### src/rtl/decode_stage_param.sv
// RISC-V integer decode stage: register file, immediates, load-use stall, valid/ready.
// Optional DECODE_WB_BYPASS_EN: same-cycle writeback bypass on RF reads.
module decode_stage_param #(
    parameter int XLEN = 64,
    parameter int NREG = 32
) (
    input  logic            CLK,
    input  logic            reset,
    input  logic            in_valid,
    output logic            in_ready,
    input  logic [31:0]     inst,
    input  logic [XLEN-1:0] pc_i,
    input  logic            flush,
    input  logic            wb_en,
    input  logic [4:0]      wb_rd,
    input  logic [XLEN-1:0] wb_value,
    output logic            out_valid,
    input  logic            out_ready,
    output logic [4:0]      rd,
    output logic [4:0]      rs1,
    output logic [4:0]      rs2,
    output logic [2:0]      funct3,
    output logic [6:0]      funct7,
    output logic [XLEN-1:0] op1,
    output logic [XLEN-1:0] op2,
    output logic [XLEN-1:0] store_data,
    output logic [XLEN-1:0] imm,
    output logic [XLEN-1:0] pc_o,
    output logic            write_back,
    output logic            imm_flag,
    output logic            mem_acc,
    output logic            load_flag,
    output logic            store_flag,
    output logic            branch_flag,
    output logic            jump_flag,
    output logic            word_inst,
    output logic            illegal,
    output logic            stall_raise
);
    localparam int RIDX = $clog2(NREG);
    localparam logic [5:0] NR = 6'(NREG);

    localparam logic [6:0] OP_R     = 7'b0110011;
    localparam logic [6:0] OP_RW    = 7'b0111011;
    localparam logic [6:0] OP_I     = 7'b0010011;
    localparam logic [6:0] OP_IW    = 7'b0011011;
    localparam logic [6:0] OP_LD    = 7'b0000011;
    localparam logic [6:0] OP_ST    = 7'b0100011;
    localparam logic [6:0] OP_BR    = 7'b1100011;
    localparam logic [6:0] OP_LUI   = 7'b0110111;
    localparam logic [6:0] OP_AUIPC = 7'b0010111;
    localparam logic [6:0] OP_JAL   = 7'b1101111;
    localparam logic [6:0] OP_JALR  = 7'b1100111;

    // s_* mark which operand slots came from rs1/rs2, for held-entry refresh
    typedef struct packed {
        logic [4:0]      rd;
        logic [4:0]      rs1;
        logic [4:0]      rs2;
        logic [2:0]      f3;
        logic [6:0]      f7;
        logic [XLEN-1:0] op1;
        logic [XLEN-1:0] op2;
        logic [XLEN-1:0] sd;
        logic [XLEN-1:0] imm;
        logic [XLEN-1:0] pc;
        logic            wb;
        logic            immf;
        logic            mem;
        logic            ld;
        logic            st;
        logic            br;
        logic            jmp;
        logic            word;
        logic            ill;
        logic            s_op1;
        logic            s_op2;
        logic            s_sd;
    } ent_t;

    logic [XLEN-1:0] rf [NREG];
    ent_t d, q;
    logic ov, ill, u_rd, u1, u2, hazard, accept;
    logic [XLEN-1:0] v1, v2;

    logic [6:0] opc;
    logic [4:0] rd_f, rs1_f, rs2_f;
    logic [XLEN-1:0] imm_i, imm_s, imm_b, imm_u, imm_j;

    assign opc   = inst[6:0];
    assign rd_f  = inst[11:7];
    assign rs1_f = inst[19:15];
    assign rs2_f = inst[24:20];
    assign imm_i = XLEN'($signed(inst[31:20]));
    assign imm_s = XLEN'($signed({inst[31:25], inst[11:7]}));
    assign imm_b = XLEN'($signed({inst[31], inst[7], inst[30:25], inst[11:8], 1'b0}));
    assign imm_u = XLEN'($signed({inst[31:12], 12'b0}));
    assign imm_j = XLEN'($signed({inst[31], inst[19:12], inst[20], inst[30:21], 1'b0}));

    always_comb begin
        v1 = '0;
        v2 = '0;
        if (rs1_f != 5'd0 && {1'b0, rs1_f} < NR) v1 = rf[rs1_f[RIDX-1:0]];
        if (rs2_f != 5'd0 && {1'b0, rs2_f} < NR) v2 = rf[rs2_f[RIDX-1:0]];
`ifdef DECODE_WB_BYPASS_EN
        if (wb_en && wb_rd != 5'd0 && wb_rd == rs1_f) v1 = wb_value;
        if (wb_en && wb_rd != 5'd0 && wb_rd == rs2_f) v2 = wb_value;
`endif
    end

    always_comb begin
        d    = '0;
        d.pc = pc_i;
        ill  = 1'b0;
        u_rd = 1'b0;
        u1   = 1'b0;
        u2   = 1'b0;
        unique case (opc)
            OP_R, OP_RW: begin
                {u_rd, u1, u2} = 3'b111;
                d.f3 = inst[14:12]; d.f7 = inst[31:25];
                d.op1 = v1; d.op2 = v2; d.wb = 1'b1;
                d.s_op1 = 1'b1; d.s_op2 = 1'b1;
                d.word = (opc == OP_RW);
            end
            OP_I, OP_IW: begin
                {u_rd, u1} = 2'b11;
                d.f3 = inst[14:12];
                d.op1 = v1; d.op2 = imm_i; d.imm = imm_i;
                d.immf = 1'b1; d.wb = 1'b1; d.s_op1 = 1'b1;
                d.word = (opc == OP_IW);
            end
            OP_LD: begin
                {u_rd, u1} = 2'b11;
                d.f3 = inst[14:12];
                d.op1 = v1; d.op2 = imm_i; d.imm = imm_i;
                d.mem = 1'b1; d.ld = 1'b1; d.wb = 1'b1; d.s_op1 = 1'b1;
            end
            OP_ST: begin
                {u1, u2} = 2'b11;
                d.f3 = inst[14:12];
                d.op1 = v1; d.op2 = imm_s; d.imm = imm_s; d.sd = v2;
                d.mem = 1'b1; d.st = 1'b1;
                d.s_op1 = 1'b1; d.s_sd = 1'b1;
            end
            OP_BR: begin
                {u1, u2} = 2'b11;
                d.f3 = inst[14:12];
                d.op1 = v1; d.op2 = v2; d.imm = imm_b; d.br = 1'b1;
                d.s_op1 = 1'b1; d.s_op2 = 1'b1;
            end
            OP_LUI, OP_AUIPC: begin
                u_rd = 1'b1;
                d.op1 = (opc == OP_AUIPC) ? pc_i : '0;
                d.op2 = imm_u; d.imm = imm_u;
                d.immf = 1'b1; d.wb = 1'b1;
            end
            OP_JAL: begin
                u_rd = 1'b1;
                d.op1 = pc_i; d.op2 = XLEN'(4); d.imm = imm_j;
                d.immf = 1'b1; d.jmp = 1'b1; d.wb = 1'b1;
            end
            OP_JALR: begin
                {u_rd, u1} = 2'b11;
                d.f3 = inst[14:12];
                d.op1 = v1; d.op2 = XLEN'(4); d.imm = imm_i;
                d.jmp = 1'b1; d.wb = 1'b1; d.s_op1 = 1'b1;
            end
            default: ill = 1'b1;
        endcase
        if (u_rd) d.rd = rd_f;
        if (u1) d.rs1 = rs1_f;
        if (u2) d.rs2 = rs2_f;
        if ((u_rd && {1'b0, rd_f} >= NR) || (u1 && {1'b0, rs1_f} >= NR) ||
            (u2 && {1'b0, rs2_f} >= NR) || (d.word && XLEN == 32))
            ill = 1'b1;
        if (ill) begin
            d     = '0;
            d.pc  = pc_i;
            d.ill = 1'b1;
        end
    end

    always_comb begin
        hazard = ov && q.ld && q.rd != 5'd0 &&
                 (rs1_f == q.rd || (u2 && rs2_f == q.rd));
`ifndef DECODE_WB_BYPASS_EN
        // no bypass: wait one cycle for the write to land in the RF
        if (wb_en && wb_rd != 5'd0 && (rs1_f == wb_rd || (u2 && rs2_f == wb_rd)))
            hazard = 1'b1;
`endif
    end

    assign in_ready    = !flush && !hazard && (!ov || out_ready);
    assign accept      = in_valid && in_ready;
    assign stall_raise = in_valid && hazard;

    always_ff @(posedge CLK) begin
        if (!reset) begin
            for (int i = 0; i < NREG; i++) rf[i] <= '0;
        end else if (wb_en && wb_rd != 5'd0 && {1'b0, wb_rd} < NR) begin
            rf[wb_rd[RIDX-1:0]] <= wb_value;
        end
    end

    always_ff @(posedge CLK) begin
        if (!reset) begin
            ov <= 1'b0;
            q  <= '0;
        end else if (flush) begin
            ov <= 1'b0;
        end else if (accept) begin
            ov <= 1'b1;
            q  <= d;
        end else if (out_ready) begin
            ov <= 1'b0;
        end else if (ov && wb_en && wb_rd != 5'd0) begin
            if (q.s_op1 && q.rs1 == wb_rd) q.op1 <= wb_value;
            if (q.s_op2 && q.rs2 == wb_rd) q.op2 <= wb_value;
            if (q.s_sd && q.rs2 == wb_rd) q.sd <= wb_value;
        end
    end

    assign out_valid   = ov;
    assign rd          = q.rd;
    assign rs1         = q.rs1;
    assign rs2         = q.rs2;
    assign funct3      = q.f3;
    assign funct7      = q.f7;
    assign op1         = q.op1;
    assign op2         = q.op2;
    assign store_data  = q.sd;
    assign imm         = q.imm;
    assign pc_o        = q.pc;
    assign write_back  = q.wb;
    assign imm_flag    = q.immf;
    assign mem_acc     = q.mem;
    assign load_flag   = q.ld;
    assign store_flag  = q.st;
    assign branch_flag = q.br;
    assign jump_flag   = q.jmp;
    assign word_inst   = q.word;
    assign illegal     = q.ill;
endmodule

### config.mk
export PLATFORM = ihp-sg13g2
export DESIGN_NAME = decode_stage_param
export DESIGN_NICKNAME = d
export VERILOG_FILES = /design/src/rtl/decode_stage_param.sv
export SDC_FILE = /design/constraint.sdc
export NUM_CORES = 2
export LEC_CHECK = 0
export ABC_AREA = 1
export BUFFER_PORTS_ARGS = -buffer_cell sg13g2_buf_2
export CORE_MARGIN = 20
export CORE_UTILIZATION = 60
export CTS_CLUSTER_DIAMETER = 40
export CTS_CLUSTER_SIZE = 4
export DETAILED_ROUTE_END_ITERATION = 10
export PLACE_DENSITY = 0.76
export SETUP_SLACK_MARGIN = 0.02
export SLEW_MARGIN = 25
export SYNTH_ARGS = -nofsm -noshare
export SYNTH_HDL_FRONTEND = slang
export SYNTH_SLANG_ARGS = --single-unit
### constraint.sdc
create_clock -name CLK -period 2.4 [get_ports CLK]
set_input_delay 0.12 -clock CLK [delete_from_list [all_inputs] [get_ports CLK]]
set_output_delay 0.12 -clock CLK [all_outputs]
set_load 0.05 [all_outputs]
* Word-level counts from Yosys, hierarchy flattened
Memories as Yosys holds them, arrays and structs flattened.
Index checks and enable logic that the tools add are counted.
** Word-level totals
- Flip-flop bits (word level) :: 358
- Bits in writable memories :: 2048
- Output and inout bits :: 357
- Word-level logic and storage cells :: 133
- Memories kept :: 1
** Operators by class
- Eq/ne operators :: 18
- Muxes and demuxes :: 39
- Bitwise gates (word level) :: 2
- Reduce and logical (&&, ||, !) cells :: 50
** Memories
- rf :: depth 32, width 64, read ports 2, clocked after memory_dff 0, write ports 32, RTL line 81 : logic [XLEN-1:0] rf [NREG];
** Operator list (count)
- $pmux 128 s6 :: 1
- $mux 192 :: 3
- $mux 64 :: 8
- $mux 357 :: 1
- $pmux 64 s5 :: 1
- $reduce_or 64->1 :: 1
- $eq 5x5->1 :: 6
- $eq 7x6->1 const B :: 4
- $eq 7x5->1 const B :: 3
- $eq 7x7->1 const B :: 3
- $mux 5 :: 4
- $reduce_bool 5->1 :: 4
- $mux 1 :: 18
- $logic_and 1x1->1 :: 16
- $reduce_and 4->1 :: 3
- $reduce_or 2->1 :: 6
- $reduce_or 11->1 :: 1
- $reduce_bool 2->1 :: 5
- $reduce_or 9->1 :: 1
- $reduce_or 4->1 :: 2
- $reduce_or 8->1 :: 1
- $eq 7x2->1 const B :: 1
- $mux 7 :: 1
- $reduce_or 3->1 :: 2
- 8 further kinds :: 13

* Depth between registers and ports, before layout
- Depth in word-level cells :: 13
- Mapped depth :: 20
- Mapped depth without buffers :: 16

* Worst setup path before layout
Ideal clock, no wire load.
- Path kind :: input to register
- Start point :: in inst[2]
- End point :: reg q (netlist bit imm[20])
- Library setup time :: 0.121 ns
- Arrival :: 1.314 ns
- Data required time :: 2.279 ns
- Setup slack :: 0.965 ns
- Stages on the path :: 18
- Buffers on the path :: 7
- Cell sequence :: inv_2 -> nand3_1 -> buf_4 -> nor2_2 -> nand2_2 -> buf_8 -> nand2_2 -> buf_8 -> nand2_2 -> nand2_2 -> nand2_2 -> nand4_1 -> buf_8 -> buf_8 -> buf_8 -> buf_8 -> nor3_1 -> nor2_1
** On the way
- Cells in the longest elaborated chain, start to end :: 12
** RTL lines
- start: declaration :: RTL line 11 : input logic [31:0] inst,
- $eq 7x6->1 / $eq 7x7->1 (equally long branches) :: RTL line 118 : unique case (opc)
- $reduce_or 4->1 (no line)
- $mux 1 :: RTL line 118
- $logic_and 1x1->1, on equally long branches :: RTL line 186, 189
- $logic_or 1x1->1, on equally long branches :: RTL line 186, 189
- $logic_and 1x1->1, on equally long branches :: RTL line 185, 189
- $mux 1 :: RTL line 189 : if (wb_en && wb_rd != 5'd0 && (rs1_f == wb_rd || (u2 && rs2_f == wb_rd)))
- $logic_not 1->1 :: RTL line 194 : assign in_ready = !flush && !hazard && (!ov || out_ready);
- $logic_and 1x1->1 (2 in a row) :: RTL line 194
- $logic_and 1x1->1 :: RTL line 195 : assign accept = in_valid && in_ready;
- $reduce_and 2->1 (no line)
- end: declaration :: RTL line 82 : ent_t d, q;
Several ways; a longest one is shown, not always the timed one.
A chain may end at the register's enable or synchronous reset.

* Final worst setup path
- Start point :: in inst[3]
- End point :: reg q (netlist bit imm[12])
The elaborated chain is that of the path after synthesis.

==> summary.txt <==
Critical path
  – Nature of the critical path startpoint: primary input
  – Crit-path max FO: 8
  – Worst EP required: 2800 ps
  – Crit path capture type: register
  – Setup CP Type: in -> reg
  – Crit path DAT: 2980 ps

Power and ir drop
  – Total power: 127.8 mW
  – Worst IR drop on VDD: 0.02782 V
  – Pwr/cell area: 407.0 nW/um^2
  – Static leakage: 8531 nW

Job
  – Max-cap violations: 0

Layout
  – Layout cell share with drive strength beyond 1: 10.51%
  – Final non-filler cell total: 23062
  – Layout Nets: 23062
  – Sequential cell area: 113100 sq um
  – Fill count: 17280
  – Multi-input logic area: 107000 sq um
  – Layout area overhead: 26.22%
  – Final core utilization: 76.39%

Synthesis
  – Synth area leader: dfrbpq_1
  – Yosys warning count: 1
  – Mapped Cells: 18131
  – Post-synth top area share: 45.45%
  – Primary FF master, synth: dfrbpq_1
  – Sequential share of the synthesized area: 45.45%
  – Most frequent cells after synthesis: nand2_1, o21ai_1, dfrbpq_1, nand3_1, a21oi_1
  – Largest cells by area after synthesis: dfrbpq_1, nand2_1, o21ai_1
  – Avg Cell Area, Syn: 13.73 sq um
  – Post-Syn Area: 248900 sq um
  – FF+latch count, synth: 2309
  – Top-count cell post-synth: nand2_1
  – Unique masters post-synth: 33

Timing
  – Final setup vio count: 18
  – Max-fanout violation count: 4
  – Slew margin rel.: 69.52%
  – Fmax: 387.6 MHz
  – Min cycle time layout: 2580 ps
  – Fin. max-slew vios: 0
  – Tcrit/Tclk final: 107.5%
  – Total negative setup slack: -1418 ps
  – Final Hold Vio Count: 0
  – Worst Tran Pin Value: 764.3 ps
  – Final WS setup: -179.9 ps
  – Skew final: 26.70 ps

Floorplan
  – Die width: 684.0 um
  – Row count: 169
  – Core area: 411200 sq um
  – Tapcell count: 0
  – Die area: 467900 sq um
  – IO Pins: 528
  – Initial core utilization: 60.52%
  – DIE HEIGHT: 684.0 um

CTS
  – Clock root buffer: buf_16
  – Register clock-pin slew on the reported worst setup and hold paths: 20 ps
  – H-tree Lvls: 7
  – Clock Latency Late Sink: 520 ps
  – CTS Buffer Depth: 4
  – CTS buffer count: 770
  – CTS Sinks: 2309
  – CTS tree: done

Route
  – Antenna Nets Post-Route: 0
  – Metal3 wire len: 411300 um
  – Vias per cell: 6.820
  – Metal4 routed WL: 149700 um
  – WL per Instance: 40.42 um
  – Routed Wire Length: 932100 um
  – Routed vias: 157274
  – DR pass1 iterations: 5
  – Iter 0 DRT Violations: 19024
  – WL Metal2: 340600 um
  – DR DRC count: 0

Run status
  – Failing checks: fanout limit, setup timing
  – Run status: finished with violations

Placement
  – Placed Cells: 21939
  – Setup slack after placement: -208.1 ps
  – Port bufs: 527
  – Hpwl dp: 696400 um
  – GPL Wtd Cong: 0.6456

Global routing
  – Initial antenna violation count: 13
  – Largest net degree at the start of global routing: 17
  – Total track usage: 24.41%
  – GR Overflow Total: 0
  – Global-route wire length before repair: 1278000 um
  – Vias in the first global route: 141699

Worst hold path
  – Worst hold path type: in -> reg
area by class of cell:
| class | count | area share (%) |
|---|---|---|
| repair buffers | 3697 | 11.23 |
| inverters | 981 | 1.710 |
| multi-input cells | 12823 | 34.08 |
| tie cells | 2309 | 5.335 |
| diodes | 15 | 0.02599 |
| clock buffers | 785 | 11.34 |
| flip-flops and latches | 2309 | 36.01 |
| clock inverters | 143 | 0.2755 |
power by group:
group	total, mW	switching, mW	internal, mW
sequential	53.0	0.245	52.8
clock	65.7	18.1	47.6
combinational	9.16	6.70	2.46
total	128	25.0	103
critical path, stage by stage:
cell and delay [ps]:
dlygate4sd3_1 370, buf_2 110, nor2_2 70, dlygate4sd3_1 430, nand2_2 70, nor2_2 80, dlygate4sd3_1 430, nand2_1 140
nand2_2 140, or2_1 150, nor2_1 70, nor2_2 200, a21oi_1 90, dlygate4sd3_1 410, a21oi_1 80
worst paths after layout:
| check | slack, ps | endpoint | cells past startpoint | start |
|---|---|---|---|---|
| setup reg to reg | 40 | funct7[3] | 16 | rd[2] |
| setup / recovery | -180 | imm[12] | 15 | inst[3] |
| hold reg to reg | 290 | rf[19][48] | 2 | rf[19][48] |
| hold / removal | 190 | rf[27][61] | 3 | wb_value[61] |
per-stage QoR:
step | cell area [sq um] | hold slack, ps
2_1_floorplan | 265600 | 178.7
3_3_place_gp | 274700 | 258.6
3_5_place_dp | 274700 | 260.5
4_1_cts | 313900 | 1.147
5_1_grt | 314100 | 5.015
6_report | 314100 | 190.2
cell usage in the layout, fill, tap and decap left out, drive strengths merged, types with 15 or more instances in the layout:
master          n
nand2        4818
buf          4318
o21ai        2875
dfrbpq       2309
tiehi        2309
nand3        1615
a21oi        1394
inv          1124
nor2          859
nand2b        656
a22oi         212
nor2b         177
dlygate4sd3   164
nor3          147
xnor2          22
antennanp      15
cells by family (layout without fill, tap and decap cells):
family	after synthesis	in the layout	share of synthesized area, %
compound gates	4495	4495	16.59
xor+xnor	27	27	0.1575
buf+inv	2998	5606	11.55
flops	2309	2309	45.45
other cells	1	2324	0.002916
simple gates	8301	8301	26.25
layer usage:
| metal | global-route usage (%) | vias to the layer above | part of all wire (%) |
|---|---|---|---|
| Metal5 | 2.093 | - | 3.3 |
| Metal3 | 39.83 | 15385 | 44 |
| Metal2 | 50.67 | 72137 | 37 |
| Metal1 | - | 68319 | - |
| Metal4 | 6.294 | 1433 | 16 |
sequential cells by signal, indices dropped and copies added (netlist names), 2 cells and up:
register and flops:
store_data 64, rs1 5, funct7 7, rs2 5, rf 1984, op2 64, pc_o 64, rd 5
q 2, op1 64, imm 32, funct3 3
what timing repair did:
item                                   4_1_cts  5_1_grt
hold buffers                               164        0
setup buffers                                0       16
resized for setup                            0       13
setup endpoints to repair                    0       26
endpoints found under the hold margin      396        0
Power figures use the tool's default switching activity.
